File: config.mk
export PLATFORM = asap7
export DESIGN_NAME = ham_8_4_dec_flat
export DESIGN_NICKNAME = d
export VERILOG_FILES = /design/src/rtl/ham_8_4_dec_pkg.sv /design/src/rtl/ham_8_4_dec_if.sv /design/src/rtl/ham_8_4_dec_correct.sv /design/src/rtl/ham_8_4_dec.sv /design/src/flat_wrapper.sv
export SDC_FILE = /design/constraint.sdc
export NUM_CORES = 1
export LEC_CHECK = 0
export ABC_AREA = 1
export CORE_AREA = 3 3 13.5 18.9
export CORNER = BC
export DETAILED_ROUTE_END_ITERATION = 8
export DIE_AREA = 0 0 16.5 21.9
export DONT_BUFFER_PORTS = 1
export PLACE_DENSITY_LB_ADDON = 0.12
export SETUP_SLACK_MARGIN = 50.0
export SLEW_MARGIN = 20
export SYNTH_ARGS = -nofsm -noshare
export SYNTH_HDL_FRONTEND = slang
export SYNTH_SLANG_ARGS = --single-unit
File: constraint.sdc
# times in ps, capacitances in fF
create_clock -name clk -period 450 [get_ports clk]
set_input_delay 22.5 -clock clk [delete_from_list [all_inputs] [get_ports clk]]
set_output_delay 22.5 -clock clk [all_outputs]
set_load 1 [all_outputs]
File: src/rtl/ham_8_4_dec_pkg.sv
// Shared definitions for the extended Hamming(8,4) SECDED code.
// Codeword bit c(i) sits at index i of a [8:1] vector; c8 is overall even parity.
package ham_pkg;

    localparam int CODE_W = 8;
    localparam int DATA_W = 4;

    typedef logic [CODE_W:1] code_t;
    typedef logic [DATA_W:1] data_t;
    typedef logic [2:0]      syn_t;

    typedef enum logic [1:0] {
        HAM_OK,
        HAM_SEC,
        HAM_DED
    } ham_stat_e;

    // Returns {p3, p2, p1} for data {d4, d3, d2, d1}; the encoder and decoder share it.
    function automatic syn_t ham_8_4_parity(input data_t d);
        return {d[2] ^ d[3] ^ d[4],
                d[1] ^ d[3] ^ d[4],
                d[1] ^ d[2] ^ d[4]};
    endfunction

    function automatic data_t ham_8_4_data(input code_t c);
        return {c[7], c[6], c[5], c[3]};
    endfunction

endpackage

File: src/rtl/ham_8_4_dec_if.sv
// Codeword-in / corrected-data-out stream bundle for the Hamming(8,4) decoder.
interface ham_8_4_dec_if;
    import ham_pkg::*;

    logic        in_valid;
    logic        in_ready;
    code_t       code_in;
    logic        out_valid;
    logic        out_ready;
    data_t       data_out;
    logic        err_single;
    logic        err_double;
    logic [3:0]  corr_pos;

    modport master (
        output in_valid, code_in, out_ready,
        input  in_ready, out_valid, data_out, err_single, err_double, corr_pos
    );

    modport slave (
        input  in_valid, code_in, out_ready,
        output in_ready, out_valid, data_out, err_single, err_double, corr_pos
    );

endinterface

File: src/rtl/ham_8_4_dec_correct.sv
// Combinational SECDED classification and single-bit correction of one codeword.
module ham_8_4_correct
    import ham_pkg::*;
(
    input  code_t      code_i,
    input  syn_t       syn_i,
    input  logic       par_i,
    output data_t      data_o,
    output ham_stat_e  stat_o,
    output logic [3:0] corr_pos_o
);

    code_t flip;

    // NOTE: every output of a combinational block gets a default first, so no path leaves it unassigned (no latch).
    always_comb begin
        flip       = '0;
        stat_o     = HAM_OK;
        corr_pos_o = '0;
        if (par_i) begin
            stat_o = HAM_SEC;
            if (syn_i == '0) begin
                // Error in c8 itself: data bits are already correct.
                corr_pos_o = 4'd8;
            end else begin
                corr_pos_o = {1'b0, syn_i};
                for (int i = 1; i <= 7; i++) begin
                    flip[i] = (syn_i == syn_t'(i));
                end
            end
        end else if (syn_i != '0) begin
            stat_o = HAM_DED;
        end
        data_o = ham_8_4_data(code_i ^ flip);
    end

endmodule

File: src/rtl/ham_8_4_dec.sv
// Two-stage Hamming(8,4) SECDED decoder: syndrome stage, correction stage,
// valid/ready flow control and saturating error counters.
module ham_8_4_dec
    import ham_pkg::*;
#(
    parameter int CNT_W = 16
) (
    input  logic             clk,
    input  logic             rst_n,
    ham_8_4_dec_if.slave     bus,
    input  logic             clr_cnt,
    output logic [CNT_W-1:0] cnt_single,
    output logic [CNT_W-1:0] cnt_double
);

    logic       s1_valid_q, s1_valid_d;
    code_t      s1_code_q,  s1_code_d;
    syn_t       s1_syn_q,   s1_syn_d;
    logic       s1_par_q,   s1_par_d;

    logic       s2_valid_q,  s2_valid_d;
    data_t      s2_data_q,   s2_data_d;
    logic       s2_single_q, s2_single_d;
    logic       s2_double_q, s2_double_d;
    logic [3:0] s2_pos_q,    s2_pos_d;

    logic [CNT_W-1:0] cnt_single_q, cnt_single_d;
    logic [CNT_W-1:0] cnt_double_q, cnt_double_d;

    logic       s1_adv, s2_adv, accept, fire;
    data_t      cor_data;
    ham_stat_e  cor_stat;
    logic [3:0] cor_pos;

    // A stage may advance when it is empty or the stage after it is moving.
    assign s2_adv       = !s2_valid_q || bus.out_ready;
    assign s1_adv       = !s1_valid_q || s2_adv;
    assign bus.in_ready = rst_n && s1_adv;
    assign accept       = bus.in_valid && bus.in_ready;
    assign fire         = s2_valid_q && bus.out_ready;

    always_comb begin
        s1_valid_d = s1_valid_q;
        s1_code_d  = s1_code_q;
        s1_syn_d   = s1_syn_q;
        s1_par_d   = s1_par_q;
        if (s1_adv) begin
            s1_valid_d = accept;
        end
        if (accept) begin
            s1_code_d = bus.code_in;
            s1_syn_d  = {bus.code_in[4], bus.code_in[2], bus.code_in[1]}
                        ^ ham_8_4_parity(ham_8_4_data(bus.code_in));
            s1_par_d  = ^bus.code_in;
        end
    end

    ham_8_4_correct u_correct (
        .code_i     (s1_code_q),
        .syn_i      (s1_syn_q),
        .par_i      (s1_par_q),
        .data_o     (cor_data),
        .stat_o     (cor_stat),
        .corr_pos_o (cor_pos)
    );

    always_comb begin
        s2_valid_d  = s2_valid_q;
        s2_data_d   = s2_data_q;
        s2_single_d = s2_single_q;
        s2_double_d = s2_double_q;
        s2_pos_d    = s2_pos_q;
        if (s2_adv) begin
            s2_valid_d = s1_valid_q;
            if (s1_valid_q) begin
                s2_data_d   = cor_data;
                s2_single_d = (cor_stat == HAM_SEC);
                s2_double_d = (cor_stat == HAM_DED);
                s2_pos_d    = cor_pos;
            end
        end
    end

    // Clear wins over a same-cycle increment; counters stick at all-ones.
    always_comb begin
        cnt_single_d = cnt_single_q;
        cnt_double_d = cnt_double_q;
        if (clr_cnt) begin
            cnt_single_d = '0;
            cnt_double_d = '0;
        end else if (fire) begin
            if (s2_single_q && !(&cnt_single_q)) cnt_single_d = cnt_single_q + CNT_W'(1);
            if (s2_double_q && !(&cnt_double_q)) cnt_double_d = cnt_double_q + CNT_W'(1);
        end
    end

    // NOTE: sequential state uses non-blocking assignments so every register samples pre-edge values.
    always_ff @(posedge clk or negedge rst_n) begin
        if (!rst_n) begin
            s1_valid_q   <= 1'b0;
            s1_code_q    <= '0;
            s1_syn_q     <= '0;
            s1_par_q     <= 1'b0;
            s2_valid_q   <= 1'b0;
            s2_data_q    <= '0;
            s2_single_q  <= 1'b0;
            s2_double_q  <= 1'b0;
            s2_pos_q     <= '0;
            cnt_single_q <= '0;
            cnt_double_q <= '0;
        end else begin
            s1_valid_q   <= s1_valid_d;
            s1_code_q    <= s1_code_d;
            s1_syn_q     <= s1_syn_d;
            s1_par_q     <= s1_par_d;
            s2_valid_q   <= s2_valid_d;
            s2_data_q    <= s2_data_d;
            s2_single_q  <= s2_single_d;
            s2_double_q  <= s2_double_d;
            s2_pos_q     <= s2_pos_d;
            cnt_single_q <= cnt_single_d;
            cnt_double_q <= cnt_double_d;
        end
    end

    assign bus.out_valid  = s2_valid_q;
    assign bus.data_out   = s2_data_q;
    assign bus.err_single = s2_single_q;
    assign bus.err_double = s2_double_q;
    assign bus.corr_pos   = s2_pos_q;
    assign cnt_single     = cnt_single_q;
    assign cnt_double     = cnt_double_q;

endmodule

File: src/flat_wrapper.sv
// flat-port wrapper written by rule: the top's interface ports become plain ports
module ham_8_4_dec_flat import ham_pkg::*;
#(
    parameter int CNT_W = 16
)
  (clk, rst_n, clr_cnt, cnt_single, cnt_double, bus_in_valid, bus_code_in, bus_out_ready, bus_in_ready, bus_out_valid, bus_data_out, bus_err_single, bus_err_double, bus_corr_pos);
  ham_8_4_dec_if bus_i ();
  input  logic clk;
  input  logic rst_n;
  input  logic clr_cnt;
  output logic [CNT_W-1:0] cnt_single;
  output logic [CNT_W-1:0] cnt_double;
  input wire logic [$bits(bus_i.in_valid)-1:0] bus_in_valid;
  input wire logic [$bits(bus_i.code_in)-1:0] bus_code_in;
  input wire logic [$bits(bus_i.out_ready)-1:0] bus_out_ready;
  output wire logic [$bits(bus_i.in_ready)-1:0] bus_in_ready;
  output wire logic [$bits(bus_i.out_valid)-1:0] bus_out_valid;
  output wire logic [$bits(bus_i.data_out)-1:0] bus_data_out;
  output wire logic [$bits(bus_i.err_single)-1:0] bus_err_single;
  output wire logic [$bits(bus_i.err_double)-1:0] bus_err_double;
  output wire logic [$bits(bus_i.corr_pos)-1:0] bus_corr_pos;
  assign bus_i.in_valid = bus_in_valid;
  assign bus_i.code_in = bus_code_in;
  assign bus_i.out_ready = bus_out_ready;
  assign bus_in_ready = bus_i.in_ready;
  assign bus_out_valid = bus_i.out_valid;
  assign bus_data_out = bus_i.data_out;
  assign bus_err_single = bus_i.err_single;
  assign bus_err_double = bus_i.err_double;
  assign bus_corr_pos = bus_i.corr_pos;
  ham_8_4_dec #(.CNT_W(CNT_W)) u_core (.clk(clk), .rst_n(rst_n), .bus(bus_i), .clr_cnt(clr_cnt), .cnt_single(cnt_single), .cnt_double(cnt_double));
endmodule
File: asap7_excerpts/config.mk
# Some lines of asap7/config.mk
# A value set with ?= is a default, which the design's own settings replace.
export DONT_USE_CELLS          = *x1p*_ASAP7* *xp*_ASAP7*
export DONT_USE_CELLS          += SDF* ICG*
export PLACE_DENSITY ?= 0.60
export MIN_ROUTING_LAYER       ?= M2
export MIN_CLK_ROUTING_LAYER   ?= M4
export MAX_ROUTING_LAYER       ?= M7
File: asap7_excerpts/tech.lef
# Some lines of asap7/lef/asap7_tech_1x_201209.lef
LAYER M1
  TYPE ROUTING ;
  DIRECTION VERTICAL ;
  PITCH 0.036 ;
  WIDTH 0.018 ;
END M1
LAYER M2
  TYPE ROUTING ;
  DIRECTION HORIZONTAL ;
  WIDTH 0.018 ;
  PITCH 0.045 0.036 ;
END M2
LAYER M3
  TYPE ROUTING ;
  DIRECTION VERTICAL ;
  PITCH 0.036 ;
  WIDTH 0.018 ;
END M3
LAYER M4
  TYPE ROUTING ;
  DIRECTION HORIZONTAL ;
  PITCH 0.048 ;
  WIDTH 0.024 ;
END M4
LAYER M5
  TYPE ROUTING ;
  DIRECTION VERTICAL ;
  PITCH 0.048 ;
  WIDTH 0.024 ;
END M5
LAYER M6
  TYPE ROUTING ;
  DIRECTION HORIZONTAL ;
  PITCH 0.064 ;
  WIDTH 0.032 ;
END M6
LAYER M7
  TYPE ROUTING ;
  DIRECTION VERTICAL ;
  PITCH 0.064 ;
  WIDTH 0.032 ;
  TYPE ROUTING ;
  DIRECTION VERTICAL ;
END M7
# Some lines of asap7/lef/asap7sc7p5t_28_R_1x_220121a.lef
SITE asap7sc7p5t
  CLASS CORE ;
  SIZE 0.054 BY 0.270 ;
END asap7sc7p5t
File: asap7_excerpts/setRC.tcl
# Some lines of asap7/setRC.tcl
# kohm/um and fF/um, for estimates until the routed wires are extracted.
set_layer_rc -layer M2 -resistance 4.62311E-02 -capacitance 1.84542E-01
set_layer_rc -layer M3 -resistance 3.63251E-02 -capacitance 1.53955E-01
set_layer_rc -layer M4 -resistance 2.03083E-02 -capacitance 1.89434E-01
set_layer_rc -layer M5 -resistance 1.93005E-02 -capacitance 1.71593E-01
set_layer_rc -layer M6 -resistance 1.18619E-02 -capacitance 1.76146E-01
set_layer_rc -layer M7 -resistance 1.25311E-02 -capacitance 1.47030E-01
set_wire_rc -signal -resistance 3.23151E-02 -capacitance 1.73323E-01
set_wire_rc -clock -resistance 5.13971E-02 -capacitance 1.44549E-01
File: asap7_excerpts/cells.lib
/* Parts of the Liberty data used for synthesis and timing (excerpt, values as in the source).
   Cells: for some kinds of gate, the type with the most instances after synthesis of the first run.
   Some cells of the worst setup path after layout of the first run are included. Delay tables are
   given for some arcs of that path. Units and nominal conditions, the same in each file, are given
   once. Everything else is left out. */
/* asap7/lib/NLDM/asap7sc7p5t_INVBUF_RVT_FF_nldm_220122.lib.gz */
library (asap7sc7p5t_INVBUF_RVT_FF_nldm_211120) {
  delay_model : table_lookup;
  capacitive_load_unit (1,ff);
  leakage_power_unit : "1pW";
  time_unit : "1ps";
  voltage_unit : "1V";
  nom_temperature : 0;
  nom_voltage : 0.77;
  operating_conditions (PVT_0P77V_0C) {
    process : 1;
    temperature : 0;
    voltage : 0.77;
  }
  cell (INVx1_ASAP7_75t_R) {
    area : 0.04374;
    leakage_power () {
      value : 32.6162;
    }
    pin (Y) {
      direction : output;
      function : "!A";
      max_capacitance : 46.08;
    }
    pin (A) {
      direction : input;
      capacitance : 0.683716;
    }
  }
}
/* asap7/lib/NLDM/asap7sc7p5t_SIMPLE_RVT_FF_nldm_211120.lib.gz */
library (asap7sc7p5t_SIMPLE_RVT_FF_nldm_250407) {
  lu_table_template (delay_template_7x7) {
    variable_1 : input_net_transition;
    variable_2 : total_output_net_capacitance;
  }
  cell (NAND2x1_ASAP7_75t_R) {
    area : 0.08748;
    cell_leakage_power : 73.0228;
    leakage_power () {
      value : 73.0228;
    }
    pin (Y) {
      direction : output;
      function : "(!A) + (!B)";
      max_capacitance : 46.08;
    }
    pin (A) {
      direction : input;
      capacitance : 1.07898;
    }
    pin (B) {
      direction : input;
      capacitance : 1.08055;
    }
  }
  cell (NAND2x2_ASAP7_75t_R) {
    area : 0.1458;
    pin (Y) {
      direction : output;
      function : "(!A) + (!B)";
      max_capacitance : 92.16;
      timing () {
        related_pin : "A";
        timing_sense : negative_unate;
        timing_type : combinational;
        cell_rise (delay_template_7x7) {
          index_1 ("5, 10, 20, 40, 80, 160, 320");
          index_2 ("1.44, 2.88, 5.76, 11.52, 23.04, 46.08, 92.16");
          values ( \
            "7.70223, 9.71987, 13.6363, 21.3366, 36.6264, 67.135, 128.084", \
            "9.34862, 11.3785, 15.3199, 23.0438, 38.3531, 68.8662, 129.848", \
            "12.2252, 14.6549, 18.7669, 26.515, 41.8539, 72.3806, 133.367", \
            "16.3774, 19.5022, 24.8643, 33.517, 48.88, 79.4439, 140.475", \
            "22.4811, 26.5498, 33.5988, 44.9362, 62.9085, 93.5507, 154.657", \
            "31.7285, 37.1278, 46.3945, 61.2255, 84.9883, 121.485, 183.076", \
            "46.8582, 53.7978, 65.5195, 85.1937, 116.415, 164.683, 238.864" \
          );
        }
      }
    }
    pin (A) {
      direction : input;
      capacitance : 2.09909;
    }
    pin (B) {
      direction : input;
      capacitance : 2.22176;
    }
  }
  cell (NOR2x1_ASAP7_75t_R) {
    area : 0.08748;
    cell_leakage_power : 45.8729;
    leakage_power () {
      value : 45.8729;
    }
    pin (Y) {
      direction : output;
      function : "(!A * !B)";
      max_capacitance : 46.08;
      timing () {
        related_pin : "B";
        timing_sense : negative_unate;
        timing_type : combinational;
        cell_fall (delay_template_7x7) {
          index_1 ("5, 10, 20, 40, 80, 160, 320");
          index_2 ("0.72, 1.44, 2.88, 5.76, 11.52, 23.04, 46.08");
          values ( \
            "5.76459, 7.58798, 11.061, 17.8188, 31.1867, 57.8425, 111.108", \
            "7.09374, 9.07232, 12.5792, 19.3799, 32.7821, 59.4597, 112.744", \
            "8.81029, 11.4265, 15.6103, 22.5113, 35.9617, 62.696, 115.993", \
            "11.1162, 14.5169, 20.0074, 28.5541, 42.3803, 69.1332, 122.453", \
            "14.1667, 18.6409, 25.8586, 37.1815, 54.4579, 82.1005, 135.469", \
            "18.2503, 24.149, 33.5791, 48.4299, 71.3225, 106.142, 161.47", \
            "23.5388, 31.4111, 43.8414, 63.4648, 93.5587, 139.744, 209.659" \
          );
        }
      }
    }
    pin (A) {
      direction : input;
      capacitance : 1.08944;
    }
    pin (B) {
      direction : input;
      capacitance : 1.10419;
    }
  }
  cell (XOR2x2_ASAP7_75t_R) {
    area : 0.16038;
    cell_leakage_power : 157.72;
    leakage_power () {
      value : 157.72;
    }
    pin (Y) {
      direction : output;
      function : "(A * !B) + (!A * B)";
      max_capacitance : 92.16;
    }
    pin (A) {
      direction : input;
      capacitance : 0.995826;
    }
    pin (B) {
      direction : input;
      capacitance : 1.08174;
    }
  }
}
/* asap7/lib/NLDM/asap7sc7p5t_SEQ_RVT_FF_nldm_220123.lib */
library (asap7sc7p5t_SEQ_RVT_FF_nldm_220123) {
  cell (DFFASRHQNx1_ASAP7_75t_R) {
    area : 0.37908;
    leakage_power () {
      value : 190.671;
    }
    pin (QN) {
      direction : output;
      function : "IQN";
      max_capacitance : 46.08;
    }
    pin (CLK) {
      direction : input;
      capacitance : 0.503152;
    }
    pin (D) {
      direction : input;
      capacitance : 0.623429;
    }
    pin (RESETN) {
      direction : input;
      capacitance : 0.802909;
    }
    pin (SETN) {
      direction : input;
      capacitance : 1.16446;
    }
    ff (IQN,IQNN) {
      clear : "!SETN";
      clocked_on : "CLK";
      next_state : "!D";
      preset : "!RESETN";
    }
  }
}
# [The excerpt's cells in the synthesized netlist of the first run]
[synth_cells_by_type] lib_cell="NOR2x1" n=66 total_area_um2=5.774
[synth_cells_by_type] lib_cell="INVx1" n=64 total_area_um2=2.799
[synth_cells_by_type] lib_cell="NAND2x1" n=57 total_area_um2=4.986
[synth_cells_by_type] lib_cell="DFFASRHQNx1" n=52 total_area_um2=19.712
[synth_cells_by_type] lib_cell="XOR2x2" n=24 total_area_um2=3.849
[synth_cells_by_type] lib_cell="NAND2x2" n=5 total_area_um2=0.729
[synth_cells_by_type] lib_cell="types not in the excerpt (24)" n=122 total_area_um2=13.559
[synth_cells_by_type] lib_cell="all cells" n=390 total_area_um2=51.409

# [Worst setup path after layout of the first run, arc by arc]
# Extracted parasitics: loads include the wires, and delays are computed at the effective capacitance, not at the whole load.
[layout_path_start] kind="register to register" launch_clock_arrival_ps=43.9
[layout_path_arcs] lib_cell="DFFASRHQNx1" arc="CLK to QN" edge_in_out="rise to rise" wire_delay_in_ps=0.0 in_slew_ps=21.9 fanout=4 output_load_fF=5.71 cell_delay_ps=60.2 out_arrival_ps=104.1
[layout_path_arcs] lib_cell="NOR2x2" arc="B to Y" edge_in_out="rise to fall" wire_delay_in_ps=0.4 in_slew_ps=44.5 fanout=3 output_load_fF=4.61 cell_delay_ps=18.3 out_arrival_ps=122.8
[layout_path_arcs] lib_cell="NAND2x2" arc="A to Y" edge_in_out="fall to rise" wire_delay_in_ps=0.5 in_slew_ps=23.5 fanout=3 output_load_fF=4.48 cell_delay_ps=17.8 out_arrival_ps=141.1
[layout_path_arcs] lib_cell="NOR2x2" arc="A to Y" edge_in_out="rise to fall" wire_delay_in_ps=0.4 in_slew_ps=21.6 fanout=6 output_load_fF=5.72 cell_delay_ps=17.0 out_arrival_ps=158.5
[layout_path_arcs] lib_cell="AOI21x1" arc="A1 to Y" edge_in_out="fall to rise" wire_delay_in_ps=0.4 in_slew_ps=21.3 fanout=13 output_load_fF=15.87 cell_delay_ps=48.5 out_arrival_ps=207.4
[layout_path_arcs] lib_cell="NOR2x1" arc="B to Y" edge_in_out="rise to fall" wire_delay_in_ps=2.8 in_slew_ps=100.6 fanout=12 output_load_fF=14.57 cell_delay_ps=66.0 out_arrival_ps=276.3
[layout_path_arcs] lib_cell="INVx1" arc="A to Y" edge_in_out="fall to rise" wire_delay_in_ps=0.4 in_slew_ps=92.8 fanout=5 output_load_fF=6.61 cell_delay_ps=46.2 out_arrival_ps=322.9
[layout_path_arcs] lib_cell="AOI21x1" arc="A1 to Y" edge_in_out="rise to fall" wire_delay_in_ps=0.4 in_slew_ps=60.3 fanout=1 output_load_fF=0.70 cell_delay_ps=13.4 out_arrival_ps=336.7
[layout_path_end] arrival_ps=336.8 required_time_ps=490.3 path_slack_ps=153.5

==> flow_metrics.py, run 1 <==
metrics = {
    "run_status": {
        "status": "finished clean",
    },
    "cts": {
        "cts_made_buffers": 5,
        "hold_buffers": 18,
        "cts.sinks": 52,
        "cts_root_buf": "BUFx4",
        "cts_setup_buffers": 0,
        "ctsResizeCount": 0,
        "cts_buffer_depth": 2,
        "clock_latency_ps": 46,
        "cts_tree": "built",
        "cts-htree-levels": 2,
        "clkTransAtPathRegs_ps": 24,
    },
    "global_routing": {
        "grt_pass1_vias": 3105,
        "overflow": 0,
        "use_m4": 0.0204,
        "top_usage_layer": "M3",
        "grt_max_degree": 54,
        "use_m2": 0.0733,
        "track_usage": 0.0393,
        "use_m3": 0.0848,
        "grt_pass1_wl_um": 1750,
    },
    "power_and_ir_drop": {
        "p_clk_frac": 0.286,
        "total_leakage_power_nw": 26.8,
        "p_switching_w": 0.000138,
        "p_seq_frac": 0.420,
        "p_comb_frac": 0.294,
        "netSwitchingFraction": 0.375,
        "power.density_nw_per_um2": 6320,
        "peakVddDrop_mv": 1.44,
        "internal_power_w": 0.000231,
    },
    "die": {
        "fp.dieH_um": 21.9,
        "core_area_sq_um": 164,
        "io_pins": 57,
        "die_w_um": 16.5,
        "row_count": 58,
        "die_area_sq_um": 361,
        "start_util": 0.313,
    },
    "logic_synthesis": {
        "synth-async-reset-ratio": 1.00,
        "ys.flop_type": "DFFASRHQNx1",
        "syn_inst": 390,
        "synth_simple_gate_area_frac": 0.295,
        "synth_compound_area_frac": 0.147,
        "ys_warn_count": 1,
        "synth_comb_area_leader": "simple AND/OR/NAND/NOR gates",
        "synth_area_sq_um": 51.4,
        "ys_ff_latch": 52,
        "synth_cell_types": 30,
        "syn_avg_cell_area_sq_um": 0.132,
        "synth_xor_area_frac": 0.0967,
        "synth_adder_area_share": 0,
        "ys_seq_area_frac": 0.383,
    },
    "placement": {
        "dp_cells": 548,
        "io_buffers": 0,
        "hpwl_um": 926,
        "gp_congestion": 0.528,
    },
    "detailed_routing": {
        "firstDrtPassIters": 4,
        "routedWlPerCell_um": 2.04,
        "dr_wl_m4_um": 132,
        "vias": 3244,
        "first_iter_violations": 27,
        "wl_m2_um": 383,
        "drt-total-wl_um": 1170,
        "drt_drc_violations_left": 0,
        "routed_via_density": 5.64,
        "postRouteAntennaNets": 0,
        "dr_wl_m3_um": 618,
    },
    "cells_and_area": {
        "n_antenna_cell": 0,
        "nNetsFinal": 471,
        "drive_above_1_share": 0.181,
        "n_fill_cell": 854,
        "syn_to_final_growth_pct": 13.5,
        "final_cells": 575,
    },
    "sta": {
        "timing.hold.ws_ps": 2.43,
        "worst_pin_slew_ps": 192,
        "post-route-period-util": 0.659,
        "slew_violations": 0,
        "setup_viol_count_final": 0,
        "skew_ps": 4.20,
        "final.min_clock_period_ps": 296,
        "final-hold-violation-count": 0,
        "setup_tns_ps": 0,
        "fmax_mhz": 3370,
        "grt_setup_unrepaired": "no",
        "slew_headroom": 0.401,
    },
    "job": {
        "drv_cap": 0,
    },
    "setup_path": {
        "crit_required_ps": 490,
        "cp.arrival_ps": 337,
        "path_max_fanout": 13,
        "critPathCaptureType": "register",
        "criticalPathCategory": "register to register",
        "start_kind": "register",
    },
    "worst_hold_path": {
        "hold_path.class": "input port to register",
    },
}
==> layer usage <==
metal | up-vias | share of wire
M3 | 137 | 0.53
M1 | 1274 | -
M6 | 0 | 0
M5 | 0 | 0.032
M7 | - | 0
M4 | 37 | 0.11
M2 | 1796 | 0.33
==> area by class of cell <==
class                           instances  area, sq um  share of cell area
Tap cell                              116         3.38              0.0580
Clock buffer                            6        0.744              0.0127
Inverter                               67         2.97              0.0510
Timing Repair Buffer                   19         1.39              0.0237
Multi-Input combinational cell        261         27.7               0.475
Clock inverter                          2        0.160             0.00275
Tie cell                               52         2.27              0.0390
Sequential cell                        52         19.7               0.338
==> synthesized netlist by cell type (all sizes together), types with 2 or more instances <==
cell	instances	share of area
XNOR2	7	0.022
XOR2	24	0.075
AO22	2	0.0051
AND2	9	0.015
INV	67	0.058
NAND2	62	0.11
BUF	9	0.018
AND4	3	0.0060
AO21	21	0.036
NOR3	2	0.0062
OR3	4	0.0071
AOI21	20	0.045
AND3	5	0.0085
NOR2	71	0.13
DFFASRHQN	52	0.38
NAND3	4	0.012
OAI21	22	0.050
==> flip-flops by register name, indices dropped and copies added (netlist names) <==
register and count:
u_core.bus.data_out 4, u_core.bus.out_valid 1, u_core.s1_par_q 1, u_core.bus.err_single 1
u_core.cnt_single 16, u_core.cnt_double 16, u_core.s1_code_q 4, u_core.s1_valid_q 1
u_core.s1_syn_q 3, u_core.bus.err_double 1, u_core.bus.corr_pos 4
==> layout by cell type, fill, tap and decap left out, types with 2 or more instances in the layout <==
| cell type | count |
|---|---|
| NAND2x2 | 5 |
| INVx2 | 3 |
| AO22x1 | 2 |
| NOR2x1 | 66 |
| NOR3x1 | 2 |
| OAI21x1 | 22 |
| XNOR2x2 | 7 |
| NOR2x2 | 5 |
| AND2x2 | 9 |
| AND4x1 | 3 |
| XOR2x2 | 24 |
| AO21x1 | 21 |
| DFFASRHQNx1 | 52 |
| TIEHIx1 | 52 |
| INVx1 | 64 |
| BUFx2 | 19 |
| OR3x1 | 3 |
| NAND2x1 | 57 |
| AOI21x1 | 20 |
| AND3x1 | 5 |
| BUFx4 | 5 |
| NAND3x1 | 4 |
==> power groups by stage <==
stage / Clock, W / Sequential [W] / Combinational (W)
finish: 0.000105 / 0.000155 / 0.000108
global route: 0.000114 / 0.000157 / 0.000116
CTS: 0.000109 / 0.000155 / 0.000111
detailed placement: 0 / 0.000159 / 0.0000999
global placement: 0 / 0.000159 / 0.0000998
floorplan: 0 / 0.000157 / 0.0000948
==> logic make-up after synthesis <==
group,count (synthesis)
compound gates,69
xor+xnor,31
buf+inv,76
flops,52
other cells,1
simple gates,161
==> path summary, 6_finish.rpt <==
check	startpoint	end	slack (ps)	cells past startpoint
worst max-delay path	u_core.cnt_double[1]$_DFFE_PN0P_	u_core.cnt_double[13]$_DFFE_PN0P_	154	7
worst min-delay path	bus_out_ready	u_core.bus.out_valid$_DFFE_PN0P_	2	4
worst max register to register	u_core.cnt_double[1]$_DFFE_PN0P_	u_core.cnt_double[13]$_DFFE_PN0P_	154	7
worst min register to register	u_core.s1_valid_q$_DFFE_PN0P_	u_core.bus.out_valid$_DFFE_PN0P_	36	1
max in group asynchronous	rst_n	u_core.cnt_double[13]$_DFFE_PN0P_	401	1
min in group asynchronous	rst_n	u_core.cnt_single[9]$_DFFE_PN0P_	5	1
==> through the flow <==
step                      area, sq um  power (W)  worst slack, ps   util
after floorplan                  53.6   0.000252              254      -
after global placement           56.1   0.000259              158  0.342
after detailed placement         56.1   0.000259              155  0.342
after CTS                        58.3   0.000376              154  0.355
after global routing             58.4   0.000386              138  0.356
final                            58.4   0.000369              154  0.356
==> critical path, cell delays in order (launching register included) <==
cell and delay (ps):
DFFASRHQNx1 60, NOR2x2 18, NAND2x2 18, NOR2x2 17, AOI21x1 49, NOR2x1 66, INVx1 46, AOI21x1 13
Power figures use the tool's default switching activity.
==> inputs of run 2 (changes only) <==
- clock period: 450 -> 250 ps (I/O delays scaled with it)
==> flow_metrics.py, run 2 (synthesis results as in run 1) <==
metrics = {
    "sta": {
        "skew_ps": 3.05,
        "timing.hold.ws_ps": -2.78,
        "fmax_mhz": 5150,
        "setup_viol_count_final": 0,
        "worst_pin_slew_ps": 188,
        "slew_headroom": 0.412,
        "slew_violations": 0,
        "setup_tns_ps": 0,
        "grt_setup_unrepaired": "yes",
        "final.min_clock_period_ps": 194,
        "post-route-period-util": 0.777,
        "final-hold-violation-count": 4,
    },
    "setup_path": {
        "cp.arrival_ps": 226,
        "r2r-start": "u_core.cnt_double[0]$_DFFE_PN0P_",
        "cpPeakStageDelay_ps": 51,
        "reg2reg_depth": 9,
        "worst-path-buf-inv": 3,
        "path_max_fanout": 12,
        "critPathCaptureType": "register",
        "rrSetupSlack_ps": 56,
        "criticalPathCategory": "register to register",
        "start_kind": "register",
        "crit_required_ps": 282,
        "crit_chain": "NOR2x2 > NAND2x2 > NOR2x2 > AOI21x1 > BUFx5 > INVx1 > OAI21x1 > INVx1 > NOR2x1",
        "cp_slowest_cell": "DFFASRHQNx1",
        "r2r-end": "u_core.cnt_double[7]$_DFFE_PN0P_",
        "cp_top_family": "simple AND/OR/NAND/NOR gates",
    },
    "cts": {
        "cts_tree": "built",
        "cts.sinks": 52,
        "clock_latency_ps": 44,
        "cts_root_buf": "BUFx4",
        "cts-htree-levels": 2,
        "cts_buffer_depth": 2,
        "cts_made_buffers": 5,
        "clkTransAtPathRegs_ps": 23,
    },
    "cells_and_area": {
        "layout_commonest_cell": "NOR2x1",
        "syn_to_final_growth_pct": 18.3,
        "final_cells": 600,
        "n_antenna_cell": 0,
        "mostFrequentLayoutCells": "NOR2x1 (65), INVx1 (63), NAND2x1 (57), DFFASRHQNx1 (52), TIEHIx1 (52)",
        "drive_above_1_share": 0.227,
        "nNetsFinal": 496,
    },
    "die": {
        "die_w_um": 16.5,
        "io_pins": 57,
        "start_util": 0.313,
        "row_count": 58,
        "core_area_sq_um": 164,
        "fp.dieH_um": 21.9,
        "die_area_sq_um": 361,
    },
    "run_status": {
        "violations": "negative hold slack",
        "status": "finished with violations",
    },
    "power_and_ir_drop": {
        "power_w": 0.000679,
        "power.density_nw_per_um2": 11200,
        "total_leakage_power_nw": 30.0,
        "peakVddDrop_mv": 3.65,
    },
    "global_routing": {
        "grt_pass1_vias": 3130,
        "overflow": 0,
        "grt_max_degree": 54,
        "track_usage": 0.0398,
        "grt_pass1_wl_um": 1770,
    },
    "placement": {
        "gp_congestion": 0.541,
        "io_buffers": 0,
        "hpwl_um": 917,
        "dp_cells": 552,
    },
    "detailed_routing": {
        "vias": 3284,
        "dr_wl_m4_um": 130,
        "routed_via_density": 5.47,
        "routedWlPerCell_um": 1.97,
        "drt-total-wl_um": 1180,
        "firstDrtPassIters": 4,
        "postRouteAntennaNets": 0,
        "first_iter_violations": 48,
        "wl_m2_um": 383,
        "drt_drc_violations_left": 0,
        "dr_wl_m3_um": 635,
    },
    "job": {
        "drv_cap": 0,
    },
    "worst_hold_path": {
        "hold_path.class": "input port to async pin",
    },
}
run 2: changes by cell type in the layout (fill, tap and decap cells not counted), moves of 2 or more:
cell and delta:
BUFx2 +2, BUFx8 +2, BUFx6f +3, BUFx3 +19
run 2: area by class of cell:
class | instances | area, sq um
repair buffers | 44 | 3.75
clock inverters | 1 | 0.0729
tie cells | 52 | 2.27
flip-flops and latches | 52 | 19.7
well taps | 116 | 3.38
clock buffers | 7 | 0.860
multi-input cells | 261 | 27.8
inverters | 67 | 3.00
fillers | 902 | 103
run 2: how the worst max path moves through the flow:
stage / slack, ps / endpoint / from / cells past startpoint
5_1_grt: 48 / u_core.cnt_double[7]$_DFFE_PN0P_ / u_core.cnt_double[1]$_DFFE_PN0P_ / 9
6_report: 56 / u_core.cnt_double[7]$_DFFE_PN0P_ / u_core.cnt_double[0]$_DFFE_PN0P_ / 9
4_1_cts: 49 / u_core.cnt_double[7]$_DFFE_PN0P_ / u_core.cnt_double[6]$_DFFE_PN0P_ / 9
2_1_floorplan: 54 / u_core.cnt_single[11]$_DFFE_PN0P_ / u_core.cnt_single[0]$_DFFE_PN0P_ / 8
3_5_place_dp: 43 / u_core.cnt_double[7]$_DFFE_PN0P_ / u_core.cnt_double[1]$_DFFE_PN0P_ / 9
3_3_place_gp: 47 / u_core.cnt_double[7]$_DFFE_PN0P_ / u_core.cnt_double[1]$_DFFE_PN0P_ / 9
run 2: power by group:
group	internal (W)	switching [W]
Combinational	0.0000969	0.000116
Clock	0.0000865	0.000103
Sequential	0.000251	0.0000260
Total	0.000434	0.000245
run 2: what timing repair did:
action                     4_1_cts  5_1_grt
hold buffers                    21        0
gates resized for setup          0        9
pin swaps                        0        3
setup buffers                    8       11
hold endpoints to repair        83        0
setup endpoints to repair       22       23
run 2: per-stage QoR:
| stage | worst slack, ps | area (sq um) | utilization |
|---|---|---|---|
| floorplan | 53.8 | 53.6 | - |
| global placement | 47.4 | 56.4 | 0.344 |
| detailed placement | 43.1 | 56.4 | 0.344 |
| CTS | 48.6 | 59.6 | 0.363 |
| global route | 48.1 | 60.8 | 0.371 |
| finish | 55.8 | 60.8 | 0.371 |
run 2: routing by layer:
metal,global-route usage,part of all wire,vias up
M7,0,0,-
M3,0.0891,0.54,123
M1,-,-,1324
M4,0.0240,0.11,30
M2,0.0688,0.32,1807
M6,0,0,0
M5,0.0103,0.027,0
==> inputs of run 3 (changes only) <==
- clock period: 250 -> 160 ps (I/O delays scaled with it)
==> flow_metrics.py, run 3 (synthesis results as in run 1) <==
metrics = {
    "cts": {
        "cts-htree-levels": 2,
        "cts_made_buffers": 5,
        "cts_root_buf": "BUFx4",
        "cts_tree": "built",
        "clock_latency_ps": 47,
        "clkTransAtPathRegs_ps": 25,
        "cts_buffer_depth": 2,
        "cts.sinks": 52,
    },
    "sta": {
        "post-route-period-util": 1.10,
        "finalWorstSetupSlack_ps": -16.7,
        "setup_tns_ps": -429,
        "skew_ps": 3.44,
        "fmax_mhz": 5660,
        "final-hold-violation-count": 26,
        "setup_viol_count_final": 45,
        "slew_headroom": 0.507,
        "slew_violations": 0,
        "timing.hold.ws_ps": -38.2,
        "final.min_clock_period_ps": 177,
        "grt_setup_unrepaired": "yes",
        "worst_pin_slew_ps": 158,
    },
    "cells_and_area": {
        "n_fill_cell": 920,
        "final_cell_area_sq_um": 73.8,
        "syn_to_final_growth_pct": 43.6,
        "drive_above_1_share": 0.478,
        "fin_util": 0.450,
        "nNetsFinal": 590,
        "layout_commonest_cell": "BUFx3",
        "n_antenna_cell": 0,
        "mostFrequentLayoutCells": "BUFx3 (73), NOR2x1 (53), DFFASRHQNx1 (52), TIEHIx1 (52), NAND2x1 (38)",
    },
    "detailed_routing": {
        "routedWlPerCell_um": 1.86,
        "drt-total-wl_um": 1290,
        "first_iter_violations": 27,
        "routed_via_density": 5.44,
        "postRouteAntennaNets": 0,
        "vias": 3777,
        "firstDrtPassIters": 4,
        "drt_drc_violations_left": 0,
    },
    "power_and_ir_drop": {
        "power_w": 0.00119,
        "power.density_nw_per_um2": 16100,
        "peakVddDrop_mv": 6.38,
        "total_leakage_power_nw": 46.3,
    },
    "die": {
        "start_util": 0.313,
        "row_count": 58,
        "fp.dieH_um": 21.9,
        "die_area_sq_um": 361,
        "die_w_um": 16.5,
        "io_pins": 57,
        "core_area_sq_um": 164,
    },
    "setup_path": {
        "cp.arrival_ps": 212,
        "criticalPathCategory": "register to register",
        "start_kind": "register",
        "rrSetupSlack_ps": -17,
        "crit_required_ps": 195,
        "critPathCaptureType": "register",
        "path_max_fanout": 6,
    },
    "global_routing": {
        "track_usage": 0.0435,
        "overflow": 0,
        "grt_max_degree": 53,
        "grt_pass1_vias": 3741,
        "grt_pass1_wl_um": 1970,
    },
    "placement": {
        "dp_slack_ps": -17.1,
        "dpl_cell_area_sq_um": 63.7,
        "io_buffers": 0,
        "hpwl_um": 976,
        "gp_congestion": 0.516,
    },
    "job": {
        "drv_cap": 0,
    },
    "run_status": {
        "violations": "negative hold slack, negative setup slack",
        "status": "finished with violations",
    },
    "worst_hold_path": {
        "hold_path.class": "input port to register",
    },
}
[run 3: layout make-up]
cell class | instances | area, sq um | share of cell area
Sequential cell | 52 | 19.7 | 0.267
Timing Repair Buffer | 137 | 13.3 | 0.180
Timing Repair inverter | 1 | 0.0583 | 0.000790
Inverter | 67 | 4.17 | 0.0565
Tie cell | 52 | 2.27 | 0.0308
Multi-Input combinational cell | 261 | 29.9 | 0.405
Tap cell | 116 | 3.38 | 0.0458
Clock inverter | 3 | 0.510 | 0.00691
Clock buffer | 5 | 0.510 | 0.00691
[run 3: path summary, 6_finish.rpt]
check / cells after the start / start / to
max in group asynchronous: 5 / rst_n / u_core.cnt_single[13]$_DFFE_PN0P_
worst min-delay path: 1 / clr_cnt / u_core.cnt_single[1]$_DFFE_PN0P_
worst max-delay path: 7 / u_core.cnt_single[2]$_DFFE_PN0P_ / u_core.cnt_single[0]$_DFFE_PN0P_
worst max register to register: 7 / u_core.cnt_single[2]$_DFFE_PN0P_ / u_core.cnt_single[0]$_DFFE_PN0P_
worst min register to register: 1 / u_core.s1_valid_q$_DFFE_PN0P_ / u_core.bus.out_valid$_DFFE_PN0P_
min in group asynchronous: 4 / rst_n / u_core.bus.err_single$_DFFE_PN0P_
[run 3: report_power, final]
group          internal (W)  leakage, nW  switching, W
combinational      0.000238         40.3      0.000228
clock             0.0000920        0.621      0.000191
sequential         0.000392         5.45     0.0000449
total              0.000723         46.3      0.000464
[run 3: what timing repair did]
action	in CTS	in global routing
cloned	2	0
endpoints found under the setup margin	95	96
setup buffers	16	13
pin swaps	25	10
endpoints found under the hold margin	88	49
gates resized for setup	99	32
hold buffers	31	3
[run 3: per-stage QoR]
| stage | cells | hold slack [ps] |
|---|---|---|
| finish | 694 | -38.2 |
| floorplan | 441 | -8.90 |
| detailed placement | 621 | -1.04 |
| CTS | 678 | -42.0 |
| global route | 694 | -42.4 |
| global placement | 621 | -1.05 |
[run 3: layer usage]
metal / global-route usage / vias up / routed length (um)
M7: 0 / - / 0
M6: 0 / 0 / 0
M5: 0.0121 / 0 / 40
M4: 0.0201 / 41 / 120
M3: 0.102 / 116 / 726
M2: 0.0749 / 2109 / 406
M1: - / 1511 / -
[run 3: critical path, cell delays in order, from the launching register on]
cell         delay [ps]
DFFASRHQNx1          50
NOR2x1               18
NAND2x2              14
NOR2x2               10
AOI21x1              19
BUFx6f               21
XOR2x2               22
NOR2x1                7
